This design was run with a modified .lib file in place of the original IHP SG13G2 PDK's. Gate delays, capacitances and power were changed (see the excerpt below), so these are not the results of the original IHP SG13G2. The PDK's .lef, .gds and wire RC files are unchanged.

**config.mk**
```make
export PLATFORM = ihp-sg13g2
export DESIGN_NAME = multi_channel_counter
export DESIGN_NICKNAME = d
export VERILOG_FILES = /design/src/rtl/counter_pkg.sv /design/src/rtl/counter_channel.sv /design/src/rtl/multi_channel_counter.sv
export SDC_FILE = /design/constraint.sdc
export NUM_CORES = 1
export LEC_CHECK = 0
export BUFFER_PORTS_ARGS = -buffer_cell sg13g2_buf_2
export CAP_MARGIN = 5
export CORE_ASPECT_RATIO = 0.9
export CORE_UTILIZATION = 40
export CTS_BUF_LIST = sg13g2_buf_4 sg13g2_buf_8
export CTS_CLUSTER_SIZE = 7
export DETAILED_ROUTE_END_ITERATION = 8
export GPL_ROUTABILITY_DRIVEN = 0
export LIB_FILES = /design/modified/sg13g2_stdcell_typ_1p20V_25C.lib
export SYNTH_ARGS = -nofsm -noshare
export SYNTH_HDL_FRONTEND = slang
export SYNTH_SLANG_ARGS = --single-unit
```
**constraint.sdc**
```tcl
create_clock -name clk -period 2 [get_ports clk]
set_clock_uncertainty 0.2 [all_clocks]
set_input_delay 0.1 -clock clk [delete_from_list [all_inputs] [get_ports clk]]
set_output_delay 0.1 -clock clk [all_outputs]
set_load 0.005 [all_outputs]
```
**src/rtl/counter_pkg.sv**
```systemverilog
// Shared types and helpers for the multi-channel counter bank.
package counter_pkg;

  typedef enum logic [1:0] {
    WRAP_UP   = 2'b00,
    SAT_UP    = 2'b01,
    WRAP_DOWN = 2'b10,
    SAT_DOWN  = 2'b11
  } cnt_mode_e;

  localparam cnt_mode_e RST_MODE = WRAP_UP;

  function automatic logic is_down(input cnt_mode_e mode);
    return mode[1];
  endfunction

  function automatic logic is_wrap(input cnt_mode_e mode);
    return ~mode[0];
  endfunction

endpackage

```
**src/rtl/counter_channel.sv**
```systemverilog
// One independent counter channel: programmable limit/mode, load, tc pulse, sticky ovf.
module counter_channel
  import counter_pkg::*;
#(
  parameter int WIDTH = 8
) (
  input  logic             clk,
  input  logic             rst_n,
  input  logic             cfg_we,
  input  logic [WIDTH-1:0] cfg_limit,
  input  logic [1:0]       cfg_mode,
  input  logic             ld,
  input  logic [WIDTH-1:0] ld_val,
  input  logic             en,
  input  logic             clr_ovf,
  output logic [WIDTH-1:0] cnt,
  output logic             tc,
  output logic             ovf
);

  logic [WIDTH-1:0] limit_q, limit_d, cnt_d, start, term;
  cnt_mode_e        mode_q, mode_d, new_mode;
  logic             tc_d, ovf_d, ovf_set;

  always_comb begin
    new_mode = cnt_mode_e'(cfg_mode);
    start    = is_down(mode_q) ? limit_q : '0;
    term     = is_down(mode_q) ? '0 : limit_q;
    cnt_d    = cnt;
    limit_d  = limit_q;
    mode_d   = mode_q;
    tc_d     = 1'b0;
    ovf_set  = 1'b0;
    if (cfg_we) begin
      // Restart from the start value of the newly written mode/limit.
      limit_d = cfg_limit;
      mode_d  = new_mode;
      cnt_d   = is_down(new_mode) ? cfg_limit : '0;
    end else if (ld) begin
      cnt_d = (ld_val > limit_q) ? limit_q : ld_val;
    end else if (en) begin
      if (cnt != term) begin
        cnt_d = is_down(mode_q) ? cnt - 1'b1 : cnt + 1'b1;
      end else begin
        ovf_set = 1'b1;
        if (is_wrap(mode_q)) begin
          cnt_d = start;
          tc_d  = 1'b1;
        end
      end
    end
    // A set event in the same cycle as a clear keeps the flag high.
    ovf_d = ovf_set | (ovf & ~clr_ovf);
  end

  always_ff @(posedge clk or negedge rst_n) begin
    if (!rst_n) begin
      cnt     <= '0;
      limit_q <= '1;
      mode_q  <= RST_MODE;
      tc      <= 1'b0;
      ovf     <= 1'b0;
    end else begin
      cnt     <= cnt_d;
      limit_q <= limit_d;
      mode_q  <= mode_d;
      tc      <= tc_d;
      ovf     <= ovf_d;
    end
  end

endmodule

```
**src/rtl/multi_channel_counter.sv**
```systemverilog
// Bank of CH independent WIDTH-bit counters sharing one configuration port.
module multi_channel_counter
  import counter_pkg::*;
#(
  parameter int WIDTH = 8,
  parameter int CH    = 4,
  parameter int CHW   = (CH > 1) ? $clog2(CH) : 1
) (
  input  logic                clk,
  input  logic                rst_n,
  input  logic                cfg_we,
  input  logic [CHW-1:0]      cfg_ch,
  input  logic [WIDTH-1:0]    cfg_limit,
  input  logic [1:0]          cfg_mode,
  input  logic [CH-1:0]       ld,
  input  logic [WIDTH-1:0]    ld_val,
  input  logic [CH-1:0]       en,
  input  logic [CH-1:0]       clr_ovf,
  output logic [CH*WIDTH-1:0] cnt,
  output logic [CH-1:0]       tc,
  output logic [CH-1:0]       ovf
);

  for (genvar i = 0; i < CH; i++) begin : g_ch
    logic ch_we;
    assign ch_we = cfg_we && (cfg_ch == CHW'(i));

    counter_channel #(
      .WIDTH(WIDTH)
    ) u_ch (
      .clk      (clk),
      .rst_n    (rst_n),
      .cfg_we   (ch_we),
      .cfg_limit(cfg_limit),
      .cfg_mode (cfg_mode),
      .ld       (ld[i]),
      .ld_val   (ld_val),
      .en       (en[i]),
      .clr_ovf  (clr_ovf[i]),
      .cnt      (cnt[i*WIDTH +: WIDTH]),
      .tc       (tc[i]),
      .ovf      (ovf[i])
    );
  end

endmodule
```
**ihp-sg13g2_excerpts/config.mk**
```make
# Excerpt of ihp-sg13g2/config.mk
# A value set with ?= is a default, which the design's own settings replace.
export DONT_USE_CELLS += \
sg13g2_lgcp_1 \
sg13g2_sighold \
sg13g2_slgcp_1 \
sg13g2_dfrbp_2
export IO_PLACER_V ?= Metal2
export IO_PLACER_H ?= Metal3
export CORE_MARGIN ?= 17.5
export PLACE_DENSITY ?= 0.65
export MIN_ROUTING_LAYER    ?= Metal2
export MAX_ROUTING_LAYER    ?= Metal5
```
**ihp-sg13g2_excerpts/tech.lef**
```lef
# Excerpt of ihp-sg13g2/lef/sg13g2_tech.lef
LAYER Metal1
  TYPE ROUTING ;
  DIRECTION HORIZONTAL ;
  PITCH 0.42 ;
  WIDTH 0.16 ;
END Metal1
LAYER Metal2
  TYPE ROUTING ;
  DIRECTION VERTICAL ;
  PITCH 0.48 ;
  WIDTH 0.20 ;
END Metal2
LAYER Metal3
  TYPE ROUTING ;
  DIRECTION HORIZONTAL ;
  PITCH 0.42 ;
  WIDTH 0.20 ;
END Metal3
LAYER Metal4
  TYPE ROUTING ;
  DIRECTION VERTICAL ;
  PITCH 0.48 ;
  WIDTH 0.20 ;
END Metal4
LAYER Metal5
  TYPE ROUTING ;
  DIRECTION HORIZONTAL ;
  PITCH 0.42 ;
  WIDTH 0.20 ;
END Metal5
# Excerpt of ihp-sg13g2/lef/sg13g2_stdcell.lef
SITE CoreSite
  CLASS CORE ;
  SIZE 0.48 BY 3.78 ;
END CoreSite
```
**ihp-sg13g2_excerpts/setRC.tcl**
```tcl
# Excerpt of ihp-sg13g2/setRC.tcl
# kohm/um and pF/um, for estimates until the routed wires are extracted.
set_layer_rc -layer Metal2 -resistance 2.53519E-03 -capacitance 1.69121E-04
set_layer_rc -layer Metal3 -resistance 1.54329E-03 -capacitance 1.82832E-04
set_layer_rc -layer Metal4 -resistance 6.31424E-04 -capacitance 1.66454E-04
set_layer_rc -layer Metal5 -resistance 6.84051E-04 -capacitance 8.57431E-05
set_wire_rc -signal -resistance 2.07259E-03 -capacitance 1.73072E-04
set_wire_rc -clock -resistance 2.48603E-03 -capacitance 1.44812E-04
```
**ihp-sg13g2_excerpts/modified/cells.lib**
```liberty
/* Modified .lib (not the original IHP SG13G2 values) */
/* An excerpt, not the whole library; the values are the modified ones that the flow read. It holds,
   for a selection of cell families, the type with the most instances after synthesis of run 1. Some
   cells of the worst setup path after synthesis of run 1 are included. Some of that path's arcs
   have their delay table, with only the index points near the path's slews and loads. Of an arc's
   conditions, only those that set its delay on the path are kept. The other tables are samples, cut
   to their first index points. Other cells, attributes and tables are omitted. */
/* /design/modified/sg13g2_stdcell_typ_1p20V_25C.lib (modified) */
library (sg13g2_stdcell_typ_1p20V_25C) {
  delay_model : table_lookup;
  capacitive_load_unit (1,pf);
  leakage_power_unit : "1pW";
  time_unit : "1ns";
  voltage_unit : "1V";
  input_threshold_pct_fall : 50;
  input_threshold_pct_rise : 50;
  nom_voltage : 1.2;
  output_threshold_pct_fall : 50;
  output_threshold_pct_rise : 50;
  slew_lower_threshold_pct_fall : 20;
  slew_lower_threshold_pct_rise : 20;
  slew_upper_threshold_pct_fall : 80;
  slew_upper_threshold_pct_rise : 80;
  power_lut_template (POWER_7x7ds1) {
    variable_1 : input_transition_time;
    variable_2 : total_output_net_capacitance;
  }
  lu_table_template (TIMING_DELAY_7x7ds1) {
    variable_1 : input_net_transition;
    variable_2 : total_output_net_capacitance;
  }
  power_lut_template (passive_POWER_7x1ds1) {
    variable_1 : input_transition_time;
  }
  cell (sg13g2_a221oi_1) {
    area : 14.5152;
    pin (Y) {
      direction : "output";
      function : "!((A1*A2)+(B1*B2)+C1)";
      max_capacitance : 0.3;
      timing () {
        related_pin : "C1";
        timing_sense : negative_unate;
        timing_type : combinational;
        when : "(!A1 * !A2 * B1 * !B2)";
        cell_fall (TIMING_DELAY_7x7ds1) {
          index_1 ("0.0186, 0.0966");
          index_2 ("0.001, 0.0234");
          values ( \
            "0.0329676, 0.100423", \
            "0.0658225, 0.161447" \
          );
        }
      }
    }
    pin (A1) {
      direction : "input";
      capacitance : 0.00361919;
    }
    pin (A2) {
      direction : "input";
      capacitance : 0.00366301;
    }
    pin (B1) {
      direction : "input";
      capacitance : 0.00356793;
    }
    pin (B2) {
      direction : "input";
      capacitance : 0.00368512;
    }
    pin (C1) {
      direction : "input";
      capacitance : 0.0034842;
    }
  }
  cell (sg13g2_a22oi_1) {
    area : 10.8486;
    cell_leakage_power : 122.201;
    pin (Y) {
      direction : "output";
      function : "!((A1*A2)+(B1*B2))";
      max_capacitance : 0.3;
    }
    pin (A1) {
      direction : "input";
      capacitance : 0.0037864;
    }
    pin (A2) {
      direction : "input";
      capacitance : 0.00377674;
    }
    pin (B1) {
      direction : "input";
      capacitance : 0.0037062;
    }
    pin (B2) {
      direction : "input";
      capacitance : 0.00367878;
    }
  }
  cell (sg13g2_and2_1) {
    area : 9.072;
    cell_leakage_power : 169.26;
    pin (X) {
      direction : "output";
      function : "(A*B)";
      max_capacitance : 0.3;
    }
    pin (A) {
      direction : "input";
      capacitance : 0.00315277;
    }
    pin (B) {
      direction : "input";
      capacitance : 0.00314479;
    }
  }
  cell (sg13g2_and3_1) {
    area : 12.7008;
    pin (X) {
      direction : "output";
      function : "(A*B*C)";
      max_capacitance : 0.3;
      timing () {
        related_pin : "A";
        timing_sense : positive_unate;
        timing_type : combinational;
        cell_rise (TIMING_DELAY_7x7ds1) {
          index_1 ("0.0186, 0.0966");
          index_2 ("0.001, 0.0234, 0.039");
          values ( \
            "0.132154, 0.243297, 0.307922", \
            "0.178899, 0.290792, 0.355841" \
          );
        }
      }
    }
    pin (A) {
      direction : "input";
      capacitance : 0.00314429;
    }
    pin (B) {
      direction : "input";
      capacitance : 0.00311787;
    }
    pin (C) {
      direction : "input";
      capacitance : 0.00312788;
    }
  }
  cell (sg13g2_buf_1) {
    area : 7.2576;
    cell_leakage_power : 76.1187;
    pin (X) {
      direction : "output";
      function : "A";
      max_capacitance : 0.3;
    }
    pin (A) {
      direction : "input";
      capacitance : 0.00255763;
    }
  }
  cell (sg13g2_buf_16) {
    area : 45.36;
    pin (X) {
      direction : "output";
      function : "A";
      max_capacitance : 4.8;
      timing () {
        related_pin : "A";
        timing_sense : positive_unate;
        timing_type : combinational;
        cell_rise (TIMING_DELAY_7x7ds1) {
          index_1 ("0.0186, 0.0966");
          index_2 ("0.001, 0.3744");
          values ( \
            "0.062686, 0.145535", \
            "0.104843, 0.189029" \
          );
        }
      }
    }
    pin (A) {
      direction : "input";
      capacitance : 0.0192664;
    }
  }
  cell (sg13g2_dfrbpq_1) {
    area : 48.9888;
    cell_leakage_power : 474.78;
    pin (Q) {
      direction : "output";
      function : "IQ";
      max_capacitance : 0.3;
      timing () {
        related_pin : "CLK";
        timing_sense : non_unate;
        timing_type : rising_edge;
        cell_fall (TIMING_DELAY_7x7ds1) {
          index_1 ("0.0186, 0.0966, 0.174");
          index_2 ("0.0234, 0.039, 0.0648");
          values ( \
            "0.188206, 0.219358, 0.270773", \
            "0.222168, 0.253443, 0.304831", \
            "0.244896, 0.276137, 0.327509" \
          );
        }
      }
    }
    pin (CLK) {
      direction : "input";
      capacitance : 0.00360058;
      internal_power () {
        rise_power (passive_POWER_7x1ds1) {
          index_1 ("0.0186, 0.0966, 0.174");
          values ( \
            "0.0086165, 0.00831519, 0.00833578" \
          );
        }
      }
    }
    pin (D) {
      direction : "input";
      capacitance : 0.00184551;
    }
    pin (RESET_B) {
      direction : "input";
      capacitance : 0.00661266;
    }
    ff (IQ,IQN) {
      clear : "RESET_B'";
      clocked_on : "CLK";
      next_state : "D";
    }
  }
  cell (sg13g2_inv_1) {
    area : 5.4432;
    cell_leakage_power : 63.6332;
    pin (Y) {
      direction : "output";
      function : "!(A)";
      max_capacitance : 0.3;
      timing () {
        related_pin : "A";
        timing_sense : negative_unate;
        timing_type : combinational;
        cell_rise (TIMING_DELAY_7x7ds1) {
          index_1 ("0.0186, 0.0966");
          index_2 ("0.001, 0.0234, 0.039");
          values ( \
            "0.0304358, 0.125647, 0.189643", \
            "0.0589534, 0.188521, 0.255066" \
          );
        }
      }
    }
    pin (A) {
      direction : "input";
      capacitance : 0.00283878;
    }
  }
  cell (sg13g2_mux2_1) {
    area : 18.144;
    cell_leakage_power : 295.607;
    pin (X) {
      direction : "output";
      function : "(!S*A0)+(S*A1)";
      max_capacitance : 0.3;
      timing () {
        related_pin : "A0";
        timing_sense : positive_unate;
        timing_type : combinational;
        cell_rise (TIMING_DELAY_7x7ds1) {
          index_1 ("0.0186, 0.0966, 0.174");
          index_2 ("0.001, 0.0234");
          values ( \
            "0.0940926, 0.1782", \
            "0.136389, 0.220893", \
            "0.165171, 0.250739" \
          );
        }
      }
    }
    pin (A0) {
      direction : "input";
      capacitance : 0.00266933;
    }
    pin (A1) {
      direction : "input";
      capacitance : 0.00276923;
    }
    pin (S) {
      direction : "input";
      capacitance : 0.0048483;
    }
  }
  cell (sg13g2_nand2_1) {
    area : 7.2576;
    cell_leakage_power : 59.3093;
    pin (Y) {
      direction : "output";
      function : "!(A*B)";
      max_capacitance : 0.3;
      timing () {
        related_pin : "A";
        timing_sense : negative_unate;
        timing_type : combinational;
        cell_rise (TIMING_DELAY_7x7ds1) {
          index_1 ("0.0186, 0.0966");
          index_2 ("0.001, 0.0234, 0.039");
          values ( \
            "0.0245354, 0.0938091, 0.140504", \
            "0.047202, 0.139874, 0.188234" \
          );
        }
      }
    }
    pin (A) {
      direction : "input";
      capacitance : 0.00274163;
    }
    pin (B) {
      direction : "input";
      capacitance : 0.00282921;
    }
  }
  cell (sg13g2_nor2_1) {
    area : 7.2576;
    cell_leakage_power : 73.8019;
    pin (Y) {
      direction : "output";
      function : "!(A+B)";
      max_capacitance : 0.3;
      timing () {
        related_pin : "A";
        timing_sense : negative_unate;
        timing_type : combinational;
        cell_rise (TIMING_DELAY_7x7ds1) {
          index_1 ("0.0186, 0.0966");
          index_2 ("0.001, 0.0234");
          values ( \
            "0.0511764, 0.210959", \
            "0.0800449, 0.248929" \
          );
        }
      }
    }
    pin (A) {
      direction : "input";
      capacitance : 0.00291905;
    }
    pin (B) {
      direction : "input";
      capacitance : 0.0028023;
    }
  }
  cell (sg13g2_o21ai_1) {
    area : 9.072;
    cell_leakage_power : 146.902;
    pin (Y) {
      direction : "output";
      function : "!((A1+A2)*B1)";
      max_capacitance : 0.3;
      timing () {
        related_pin : "A1";
        timing_sense : negative_unate;
        timing_type : combinational;
        cell_rise (TIMING_DELAY_7x7ds1) {
          index_1 ("0.0186, 0.0966");
          index_2 ("0.001, 0.0234, 0.039");
          values ( \
            "0.0701836, 0.234808, 0.347533", \
            "0.100116, 0.268834, 0.381856" \
          );
        }
      }
      internal_power () {
        related_pin : "B1";
        rise_power (POWER_7x7ds1) {
          index_1 ("0.0186, 0.0966, 0.174");
          index_2 ("0.001, 0.0234, 0.039");
          values ( \
            "0.00134639, 0.00175468, 0.00174862", \
            "0.00122446, 0.00156704, 0.00159802", \
            "0.00134234, 0.00145203, 0.00156044" \
          );
        }
      }
    }
    pin (A1) {
      direction : "input";
      capacitance : 0.00401214;
    }
    pin (A2) {
      direction : "input";
      capacitance : 0.00397531;
    }
    pin (B1) {
      direction : "input";
      capacitance : 0.00381946;
    }
  }
  cell (sg13g2_or2_1) {
    area : 9.072;
    cell_leakage_power : 114.895;
    pin (X) {
      direction : "output";
      function : "(A+B)";
      max_capacitance : 0.3;
    }
    pin (A) {
      direction : "input";
      capacitance : 0.00246875;
    }
    pin (B) {
      direction : "input";
      capacitance : 0.00229712;
    }
  }
  cell (sg13g2_or2_2) {
    area : 10.8864;
    pin (X) {
      direction : "output";
      function : "(A+B)";
      max_capacitance : 0.6;
      timing () {
        related_pin : "A";
        timing_sense : positive_unate;
        timing_type : combinational;
        cell_rise (TIMING_DELAY_7x7ds1) {
          index_1 ("0.0186, 0.0966");
          index_2 ("0.001, 0.0468");
          values ( \
            "0.0719036, 0.149242", \
            "0.116772, 0.19494" \
          );
        }
      }
    }
    pin (A) {
      direction : "input";
      capacitance : 0.00245609;
    }
    pin (B) {
      direction : "input";
      capacitance : 0.00228363;
    }
  }
  cell (sg13g2_xnor2_1) {
    area : 14.5152;
    cell_leakage_power : 247.354;
    pin (Y) {
      direction : "output";
      function : "!(A^B)";
      max_capacitance : 0.3;
      timing () {
        related_pin : "A";
        timing_sense : non_unate;
        timing_type : combinational;
        cell_rise (TIMING_DELAY_7x7ds1) {
          index_1 ("0.0186, 0.0966");
          index_2 ("0.001, 0.0234, 0.039");
          values ( \
            "0.0543961, 0.186415, 0.276347", \
            "0.0819378, 0.218583, 0.308879" \
          );
        }
      }
      internal_power () {
        related_pin : "B";
        rise_power (POWER_7x7ds1) {
          index_1 ("0.0186, 0.0966");
          index_2 ("0.001, 0.0234, 0.039");
          values ( \
            "0.00604554, 0.00602042, 0.00588326", \
            "0.00578928, 0.00590909, 0.00587998" \
          );
        }
      }
    }
    pin (A) {
      direction : "input";
      capacitance : 0.00764563;
    }
    pin (B) {
      direction : "input";
      capacitance : 0.0069201;
    }
  }
}
```
The following results are with the modified .lib, not the original.
======== Cells and area after synthesis of run 1, for the excerpt's cell types ========
cells by type
  cell type         number  area (sq um)
  nand2_1           96      696.7
  nor2_1            89      645.9
  o21ai_1           88      798.3
  dfrbpq_1          80      3919.1
  inv_1             59      321.1
  xnor2_1           55      798.3
  a22oi_1           50      542.4
  mux2_1            42      762.0
  buf_1             40      290.3
  a221oi_1          30      435.5
  and2_1            27      244.9
  or2_1             10      90.7
  and3_1            9       114.3
  buf_16            3       136.1
  or2_2             1       10.9
  other types (27)  309     3630.6
  total             988     13437.4

======== Cell delays on the worst setup path before layout of run 1 ========
OpenSTA, ideal clock, no wires.
launch
  path kind ............................... reg2reg
  clock arrival at the launching flip-flop .. 0.0000 ns
arcs
  cell type  arc     edges       slew at the input (ns)  output load (pF)  cell delay (ns)  arrival at the output (ns)
  dfrbpq_1   CLK->Q  rise->fall  0.0000                  0.0239            0.1812           0.1812
  buf_16     A->X    fall->fall  0.0723                  0.0279            0.1047           0.2859
  a22oi_1    B1->Y   fall->rise  0.0258                  0.0032            0.0952           0.3811
  and4_1     D->X    rise->rise  0.0889                  0.0059            0.2691           0.6502
  and3_1     A->X    rise->rise  0.0742                  0.0098            0.2096           0.8598
  buf_8      A->X    rise->rise  0.0873                  0.0189            0.1078           0.9676
  and4_2     B->X    rise->rise  0.0293                  0.0089            0.2606           1.2282
  or2_2      A->X    rise->rise  0.0826                  0.0098            0.1238           1.3520
  buf_8      A->X    rise->rise  0.0414                  0.0303            0.0878           1.4398
  buf_16     A->X    rise->rise  0.0330                  0.0366            0.0784           1.5183
  a221oi_1   C1->Y   rise->fall  0.0266                  0.0036            0.0445           1.5628
  a22oi_1    B2->Y   fall->rise  0.1029                  0.0018            0.1092           1.6720
end of the path
  arrival ................................. 1.6720 ns
  data required time ...................... 1.6780 ns
  slack ................................... 0.0059 ns

The following results are with the modified .lib, not the original.
==> results of run 1 <==
## flip-flops by register name (all words and copies together), names as in the netlist
name and cells:
g_ch.u_ch.tc 4, g_ch.u_ch.limit_q 32, g_ch.u_ch.ovf 4, g_ch.u_ch.cnt 32
g_ch.u_ch.mode_q 8
## area by class of cell
type / count / area share
inverters: 62 / 0.0228
repair buffers: 314 / 0.190
flip-flops and latches: 80 / 0.258
clock buffers: 17 / 0.0260
multi-input cells: 725 / 0.503
## logic make-up after synthesis
group | after synthesis | synth area share
XOR/XNOR | 69 | 0.0745
buffers and inverters | 183 | 0.140
multiplexers | 42 | 0.0567
AO/OA/AOI/OAI | 216 | 0.170
AND/OR/NAND/NOR | 398 | 0.267
flip-flops | 80 | 0.292
## cells in the final DEF, fill, tap and decap left out, types with 11 or more instances in the layout
master                instances
sg13g2_a21oi_1               27
sg13g2_o21ai_1               88
sg13g2_nor4_1                15
sg13g2_nor2b_1               12
sg13g2_mux2_1                42
sg13g2_nand2_1               95
sg13g2_buf_1                170
sg13g2_xor2_1                14
sg13g2_dlygate4sd3_1         20
sg13g2_buf_2                100
sg13g2_inv_1                 58
sg13g2_dfrbpq_1              48
sg13g2_dfrbpq_2              32
sg13g2_xnor2_1               55
sg13g2_nor3_1                27
sg13g2_a21o_1                14
sg13g2_a22oi_1               50
sg13g2_nand3_1               25
sg13g2_and2_1                27
sg13g2_nand2b_1              22
sg13g2_nor2_1                87
sg13g2_buf_8                 30
sg13g2_buf_4                 11
sg13g2_a221oi_1              30
sg13g2_nand4_1               11
## layer usage
| metal | vias to the layer above | track usage | wire length [um] |
|---|---|---|---|
| Metal1 | 3873 | - | - |
| Metal2 | 3595 | 0.210 | 16400 |
| Metal3 | 270 | 0.165 | 16400 |
| Metal4 | 9 | 0.000448 | 1530 |
| Metal5 | - | 0 | 37 |
## path summary, 6_finish.rpt
| check | to | slack (ns) |
|---|---|---|
| min in group asynchronous | g_ch[2].u_ch.mode_q[1] | 0.08 |
| setup reg to reg | g_ch[3].u_ch.cnt[2] | 0.008 |
| max in group asynchronous | g_ch[0].u_ch.cnt[1] | 1.11 |
| hold / removal | g_ch[2].u_ch.limit_q[0] | 0.06 |
| hold reg to reg | g_ch[0].u_ch.tc | 0.07 |
| setup / recovery | g_ch[3].u_ch.cnt[2] | 0.008 |
## power by group through the flow
stage | sequential, W | clock [W] | combinational, W
2_1_floorplan | 0.00211 | 0 | 0.00159
3_3_place_gp | 0.00227 | 0 | 0.00193
3_5_place_dp | 0.00227 | 0 | 0.00196
4_1_cts | 0.00226 | 0.00109 | 0.00200
5_1_grt | 0.00231 | 0.00114 | 0.00237
6_report | 0.00228 | 0.00107 | 0.00216
## through the flow
stage	total power [W]	setup slack (ns)	hold slack, ns
5_1_grt	0.00583	-0.115	0.0612
3_3_place_gp	0.00420	-0.0536	0.0532
4_1_cts	0.00535	-0.00227	0.0274
3_5_place_dp	0.00423	-0.0883	0.0551
2_1_floorplan	0.00371	0.00593	-0.0176
6_report	0.00551	0.00769	0.0640
## tightest hold or removal path, cell delays in order
cell             delay, ns
sg13g2_buf_2          0.10
sg13g2_nand3b_1       0.08
sg13g2_buf_1          0.14
sg13g2_o21ai_1        0.08
## timing repair
| item | CTS | global route |
|---|---|---|
| gates resized for setup | 8 | 66 |
| pin swaps | 5 | 59 |
| endpoints found under the setup margin | 15 | 30 |
| hold endpoints to repair | 46 | 0 |
| setup buffers | 3 | 44 |
| hold buffers | 20 | 0 |
==> results.toml, run 1 <==
[run_status]
run_status = "finished, violations left"
violations_in_the_final_reports = "fanout limit"

[clock_tree]
worst_skew_pair.late_latency_ns = 0.28
tritoncts = "done"
worst_setup_hold_path_clk_slew_ns = 0.04
ctsHtreeMaxLevel = 4
cts.sink_count = 80
numCtsBuffers = 17
root_buffer = "sg13g2_buf_8"
max-clock-path-buffers = 2

[sta]
min_period_ns = 1.99
timing_hold_violations_final = 0
rsz0062_at_grt = "yes"
share_of_the_clock_period_used_by_the_worst_path = 0.996
slew_headroom = 0.867
setup_viol = 0
fanout_violations = 1
totalNegativeSetupSlack_ns = 0
slew_of_the_pin_with_the_lowest_slew_margin_ns = 0.333
report.final.slew_viol_count = 0
clock.fmax_mhz = 502

[drt]
number_of_vias_per_cell_after_detailed_routing = 6.47
num_vias = 7747
detail_route.wl_per_cell_um = 28.7
drc_errors = 0
antenna_violating_nets_left = 0
drt_first_pass_iters = 4
drt_iter0_drc = 576
detail_route.wirelength_mm = 34.4

[finish]
finalNonFillerCells = 1198
filler_cell_count = 2051
multi_input_area_um2 = 7770
proportion_of_layout_cells_with_a_drive_suffix_above_1 = 0.178
num-nets-final = 1235
diodes = 0
stdcell_area_um2 = 15400
area_growth_syn_to_layout_pct = 14.8
register_area_um2 = 3980
post-route-util = 0.471

[floorplanning]
die-height_um = 209
coreArea_um2 = 32700
starting_utilization_of_the_core_area = 0.410
tap_cells = 0
dieWidth_um = 228
die_area_um2 = 47700
rows = 45
io_pins = 75

[pwr]
switching_share = 0.373
clock_power_share = 0.194
internal-power_w = 0.00346
pwr_density_cell_nw_per_um2 = 357
ir_drop_v = 0.00736
p_leak_nw = 885
switchingPower_w = 0.00205
comb_power_share = 0.392
power_frac_seq = 0.413

[logic_synthesis]
post_synth_num_cell_types = 42
synth_seq_cells = 80
mappedNetlistArea_um2 = 13400
netlist_top_cells_count = "96 x sg13g2_nand2_1, 89 x sg13g2_nor2_1, 88 x sg13g2_o21ai_1"
yosys-top-cells-area = "sg13g2_dfrbpq_1 29%, sg13g2_xnor2_1 5.9%, sg13g2_o21ai_1 5.9%"
synth_flop_cell = "sg13g2_dfrbpq_1"
post_synth.cell_area_avg_um2 = 13.6
seq_area_frac_synth = 0.292
synthCells = 988
yosysWarnings = 1
synth.top_cell.area_share = 0.292
synth_most_common_cell = "sg13g2_nand2_1"
syn_nets = 1023
yosysTopAreaCell = "sg13g2_dfrbpq_1"

[worst_setup_path]
startpoint = "g_ch[3].u_ch.mode_q[1]"
worstPathBufferInverterCount = 5
timing.critical_path.max_delay_family = "buffers and inverters"
crit_path_start_kind = "flip-flop"
timing.setup.critical_path_class = "reg -> reg"
crit_path_cell_chain = "buf_2, inv_1, nor3_1, a221oi_1, buf_2, nor3_2, buf_4, buf_1, mux2_1, a221oi_1, a22oi_1"
critical_path.max_fanout = 8
critical_path_cell_count = 11
crit_arrival_ns = 1.95
worst_path_required_ns = 1.96
critical_path.reg2reg.startpoint = "g_ch[3].u_ch.mode_q[1]"
cp_slowest_cell = "sg13g2_dfrbpq_2"
max_stage_delay_ns = 0.23
rr_worst_depth = 11
timing.critical_path.to_type = "flip-flop"

[place]
dp_cells = 1115
total_of_buffers_placed_on_input_and_output_ports = 74
dp_hpwl_mm = 27.1
placed_cell_areas_um2 = 14000

[global_routing]
vias_in_the_first_global_route = 7609
number_of_antenna_violations_at_the_first_check_in_global_routing = 0
grt_usage = 0.0932
grt_overflow_total = 0
grt_start_max_net_pins = 17
grt_first_pass_wirelength_mm = 51.7

[min_path]
hp-start = "cfg_we"
tightest_hold_check_type = "in -> reg"
hold_path_depth = 4

[job]
drv.max_cap_violation_count = 0
(Power assumes the default switching activity.)
==> run 2: changes to the inputs <==
Settings changed: CELL_PAD_IN_SITES_DETAIL_PLACEMENT from default to 1, CELL_PAD_IN_SITES_GLOBAL_PLACEMENT from default to 1, GPL_ROUTABILITY_DRIVEN 0 to default, PLACE_DENSITY_LB_ADDON from default to 0.1, SLEW_MARGIN from default to 20.
The following results are with the modified .lib, not the original.
==> results.toml, run 2 (synthesized netlist as in run 1, its figures left out) <==
[run_status]
run_status = "finished, violations left"
violations_in_the_final_reports = "fanout limit, setup timing"

[global_routing]
number_of_antenna_violations_at_the_first_check_in_global_routing = 0
grt_first_pass_wirelength_mm = 57.0
vias_in_the_first_global_route = 8147
grt_start_max_net_pins = 17
grt_usage = 0.104
grt_overflow_total = 0

[clock_tree]
worst_setup_hold_path_clk_slew_ns = 0.04
root_buffer = "sg13g2_buf_8"
cts.sink_count = 80
max-clock-path-buffers = 2
worst_skew_pair.late_latency_ns = 0.29
ctsHtreeMaxLevel = 4
numCtsBuffers = 17
tritoncts = "done"

[sta]
report.final.slew_viol_count = 0
share_of_the_clock_period_used_by_the_worst_path = 1.01
fanout_violations = 1
setup_viol = 2
timing.final.ws_setup_ns = -0.0226
slew_headroom = 0.850
slew_of_the_pin_with_the_lowest_slew_margin_ns = 0.375
rsz0062_at_grt = "yes"
min_period_ns = 2.02
timing_hold_violations_final = 0
clock.fmax_mhz = 494
final.hold.worst_slack_ns = 0.0352

[drt]
detail_route.wirelength_mm = 38.0
wl_metal3_mm = 17.5
number_of_vias_per_cell_after_detailed_routing = 6.27
drt_first_pass_iters = 5
metal4_wire_length_um = 692
drc_errors = 0
metal2_length_mm = 19.8
topRoutingLayerUsed = "Metal4"
drt_iter0_drc = 325
num_vias = 7736
antenna_violating_nets_left = 0
detail_route.wl_per_cell_um = 30.8

[worst_setup_path]
startpoint = "g_ch[3].u_ch.mode_q[1]"
rrSetupSlack_ns = -0.02
crit_path_start_kind = "flip-flop"
crit-reg2reg-capture = "g_ch[3].u_ch.cnt[0]"
worst_path_required_ns = 1.96
worst_setup_path_endpoint = "g_ch[3].u_ch.cnt[0]"
timing.critical_path.to_type = "flip-flop"
critical_path.max_fanout = 7
timing.setup.critical_path_class = "reg -> reg"
rr_worst_depth = 11
crit_arrival_ns = 1.99
critical_path.reg2reg.startpoint = "g_ch[3].u_ch.mode_q[1]"

[floorplanning]
die-height_um = 209
coreArea_um2 = 32700
starting_utilization_of_the_core_area = 0.410
dieWidth_um = 228
tap_cells = 0
die_area_um2 = 47700
io_pins = 75
rows = 45

[finish]
most_common_cell_after_layout_fill_and_taps_aside = "sg13g2_buf_1"
largestRegisters = "g_ch.u_ch.cnt: 32 flops, g_ch.u_ch.limit_q: 32 flops, g_ch.u_ch.mode_q: 8 flops"
finalNonFillerCells = 1234
diodes = 0
area_growth_syn_to_layout_pct = 17.6
proportion_of_layout_cells_with_a_drive_suffix_above_1 = 0.182
num-nets-final = 1271
layout_common_cells = "189 x sg13g2_buf_1, 113 x sg13g2_buf_2, 95 x sg13g2_nand2_1"

[pwr]
pwr_density_cell_nw_per_um2 = 354
ir_drop_v = 0.00918
p_leak_nw = 791

[job]
drv.max_cap_violation_count = 0

[place]
dp_hpwl_mm = 30.0
total_of_buffers_placed_on_input_and_output_ports = 74
dp_cells = 1152
post-place-ws_ns = -0.129
globalplace.congestion = 0.487

[min_path]
tightest_hold_check_type = "in -> reg"
## run 2: changes by cell type in the layout (fill, tap and decap cells not counted), sizes merged
| cell | delta |
|---|---|
| dlygate4sd3 | +1 |
| buf | +35 |
## run 2: critical path: stages (launching register included)
cell and delay, ns:
sg13g2_dfrbpq_2 0.22, sg13g2_buf_8 0.11, sg13g2_nor2b_2 0.07, sg13g2_mux2_1 0.14, sg13g2_a221oi_1 0.11, sg13g2_buf_2 0.13
sg13g2_nor3_2 0.15, sg13g2_buf_2 0.14, sg13g2_buf_8 0.09, sg13g2_mux2_1 0.19, sg13g2_a221oi_1 0.20, sg13g2_a22oi_1 0.13
## run 2: metal layers
layer   up-vias  global-route usage
Metal1     3935                   -
Metal4        0             0.00108
Metal3       97               0.178
Metal2     3704               0.242
Metal5        -                   0
## run 2: timing repair
action | in CTS | in global routing
hold endpoints to repair | 45 | 0
setup buffers | 11 | 36
gates resized for setup | 7 | 77
hold buffers | 21 | 0
setup endpoints to repair | 20 | 31
pin swaps | 12 | 46
## run 2: final cells by class
| cell class | count | area (um^2) |
|---|---|---|
| inverters | 62 | 357 |
| flip-flops and latches | 80 | 3950 |
| repair buffers | 350 | 3300 |
| multi-input cells | 725 | 7790 |
| fillers | 2423 | 16900 |
| clock buffers | 17 | 401 |
## run 2: worst min-delay path by stage
stage	cells after the start	to	start	slack, ns
floorplan	1	g_ch[0].u_ch.ovf	clr_ovf[0]	-0.02
global route	3	g_ch[0].u_ch.cnt[6]	ld[0]	0.03
finish	3	g_ch[0].u_ch.cnt[6]	ld[0]	0.04
detailed placement	2	g_ch[3].u_ch.ovf	clr_ovf[3]	0.06
CTS	3	g_ch[0].u_ch.cnt[6]	ld[0]	0.02
global placement	1	g_ch[0].u_ch.tc	g_ch[0].u_ch.mode_q[0]	0.05
## run 2: per-stage QoR
step	total power, W	setup TNS [ns]	utilization	cell area (um^2)
floorplan	0.00371	0	-	13400
global placement	0.00429	-0.293	0.438	14300
detailed placement	0.00433	-0.986	0.438	14300
CTS	0.00546	0	0.464	15200
global route	0.00594	-1.74	0.483	15800
finish	0.00559	-0.0371	0.483	15800
## run 2: power by group
group / internal (W) / switching, W / total (W)
combinational: 0.000945 / 0.00129 / 0.00223
clock: 0.000552 / 0.000529 / 0.00108
sequential: 0.00199 / 0.000289 / 0.00228
total: 0.00349 / 0.00211 / 0.00559
==> run 3: changes to the inputs <==
Settings changed: GPL_TIMING_DRIVEN from default to 0.
The following results are with the modified .lib, not the original.
==> results.toml, run 3 (synthesized netlist as in run 1, its figures left out) <==
[pwr]
pwr_density_cell_nw_per_um2 = 351
ir_drop_v = 0.0105
p_leak_nw = 768

[sta]
min_period_ns = 2.15
slew_headroom = 0.831
slew_of_the_pin_with_the_lowest_slew_margin_ns = 0.425
share_of_the_clock_period_used_by_the_worst_path = 1.08
setup_viol = 28
fanout_violations = 1
timing.final.ws_setup_ns = -0.153
rsz0062_at_grt = "yes"
report.final.slew_viol_count = 0
clock.fmax_mhz = 465
timing_hold_violations_final = 0

[place]
dp_cells = 1105
dp_hpwl_mm = 29.6
total_of_buffers_placed_on_input_and_output_ports = 60
globalplace.congestion = 0.497
post-place-ws_ns = -0.750

[drt]
detail_route.wirelength_mm = 40.9
number_of_vias_per_cell_after_detailed_routing = 6.53
num_vias = 8092
drt_iter0_drc = 427
drc_errors = 0
drt_first_pass_iters = 5
detail_route.wl_per_cell_um = 33.0
antenna_violating_nets_left = 0

[finish]
proportion_of_layout_cells_with_a_drive_suffix_above_1 = 0.233
layout_common_cells = "175 x sg13g2_buf_1, 95 x sg13g2_buf_2, 95 x sg13g2_nand2_1"
diodes = 0
area_growth_syn_to_layout_pct = 26.3
num-nets-final = 1277
largestRegisters = "g_ch.u_ch.cnt: 32 flops, g_ch.u_ch.limit_q: 32 flops, g_ch.u_ch.mode_q: 8 flops"
finalNonFillerCells = 1240
most_common_cell_after_layout_fill_and_taps_aside = "sg13g2_buf_1"

[floorplanning]
coreArea_um2 = 32700
rows = 45
starting_utilization_of_the_core_area = 0.410
die-height_um = 209
tap_cells = 0
die_area_um2 = 47700
dieWidth_um = 228
io_pins = 75

[worst_setup_path]
critical_path.max_fanout = 7
worst_path_required_ns = 1.94
crit_path_start_kind = "flip-flop"
crit_arrival_ns = 2.09
timing.critical_path.to_type = "flip-flop"
worstPathBufferInverterCount = 6
timing.critical_path.max_delay_family = "buffers and inverters"
timing.setup.critical_path_class = "reg -> reg"
max_stage_delay_ns = 0.27
crit_path_cell_chain = "buf_8, a22oi_1, and4_1, nand4_1, nand2b_1, buf_4, buf_8, o21ai_1, buf_2, buf_8, buf_16, a221oi_1, a22oi_1"
timing.critical_path.mode_cell = "sg13g2_buf_8"
cp_slowest_cell = "sg13g2_and4_1"

[min_path]
tightest_hold_check_type = "in -> reg"

[clock_tree]
ctsHtreeMaxLevel = 4
cts.sink_count = 80
worst_setup_hold_path_clk_slew_ns = 0.04
worst_skew_pair.late_latency_ns = 0.28
tritoncts = "done"
numCtsBuffers = 17
max-clock-path-buffers = 2
root_buffer = "sg13g2_buf_8"

[run_status]
violations_in_the_final_reports = "fanout limit, setup timing"
run_status = "finished, violations left"

[global_routing]
number_of_antenna_violations_at_the_first_check_in_global_routing = 0
grt_first_pass_wirelength_mm = 60.6
grt_overflow_total = 0
grt_start_max_net_pins = 17
vias_in_the_first_global_route = 8328
grt_usage = 0.110

[job]
drv.max_cap_violation_count = 0
-- run 3: cell count changes in the layout (fill, tap and decap cells not counted), moves of 6 or more --
cell	delta
sg13g2_dfrbpq_1	-21
sg13g2_dfrbpq_2	+21
sg13g2_buf_16	+19
sg13g2_buf_2	-18
sg13g2_buf_8	+16
sg13g2_buf_1	-14
sg13g2_buf_4	+9
sg13g2_nor3_1	-7
sg13g2_nor3_2	+7
sg13g2_dlygate4sd3_1	-6
-- run 3: layer usage --
metal	up-vias	track usage	wire length, um
Metal5	-	0	63
Metal4	7	0.00215	1560
Metal3	228	0.182	18200
Metal2	3902	0.264	21000
Metal1	3955	-	-
-- run 3: worst paths after layout --
check,from,end,slack (ns),cells after the start
worst max-delay path,g_ch[1].u_ch.cnt[3],g_ch[1].u_ch.cnt[3],-0.15,13
worst min register to register,g_ch[0].u_ch.mode_q[0],g_ch[0].u_ch.tc,0.07,1
min in group asynchronous,rst_n,g_ch[1].u_ch.limit_q[7],0.27,3
worst max register to register,g_ch[1].u_ch.cnt[3],g_ch[1].u_ch.cnt[3],-0.15,13
worst min-delay path,ld[0],g_ch[0].u_ch.cnt[6],0.06,3
max in group asynchronous,rst_n,g_ch[2].u_ch.cnt[5],0.80,4
-- run 3: where the power goes --
| group | switching [W] | internal (W) | total (W) |
|---|---|---|---|
| Sequential | 0.000316 | 0.00201 | 0.00232 |
| Clock | 0.000537 | 0.000552 | 0.00109 |
| Combinational | 0.00137 | 0.00118 | 0.00255 |
| Total | 0.00222 | 0.00374 | 0.00596 |
-- run 3: cell type report --
type	instances	area (um^2)
fill	2293	15800
multi-input combinational	725	7890
sequential	80	3990
timing repair buffer	272	3180
buffer	84	1140
clock buffer	17	401
inverter	62	374
-- run 3: tightest hold or removal path: stages --
cell	delay (ns)
sg13g2_buf_1	0.17
sg13g2_o21ai_1	0.16
sg13g2_o21ai_1	0.08
-- run 3: through the flow --
| step | utilization | total power, W | instance area [um^2] | setup TNS (ns) | hold WS, ns |
|---|---|---|---|---|---|
| 6_report | 0.518 | 0.00596 | 17000 | -2.07 | 0.0582 |
| 3_3_place_gp | 0.427 | 0.00431 | 14000 | -3.06 | 0.0506 |
| 3_5_place_dp | 0.440 | 0.00439 | 14400 | -16.84 | 0.0528 |
| 4_1_cts | 0.498 | 0.00581 | 16300 | -1.25 | 0.0156 |
| 5_1_grt | 0.518 | 0.00632 | 17000 | -5.70 | 0.0439 |
| 2_1_floorplan | - | 0.00371 | 13400 | 0 | -0.0176 |
-- run 3: what timing repair did --
action / 4_1_cts / 5_1_grt
endpoints found under the setup margin: 35 / 35
setup buffers: 86 / 74
resized for setup: 130 / 92
hold buffers: 15 / 0
pin swaps: 66 / 70
hold endpoints to repair: 33 / 0
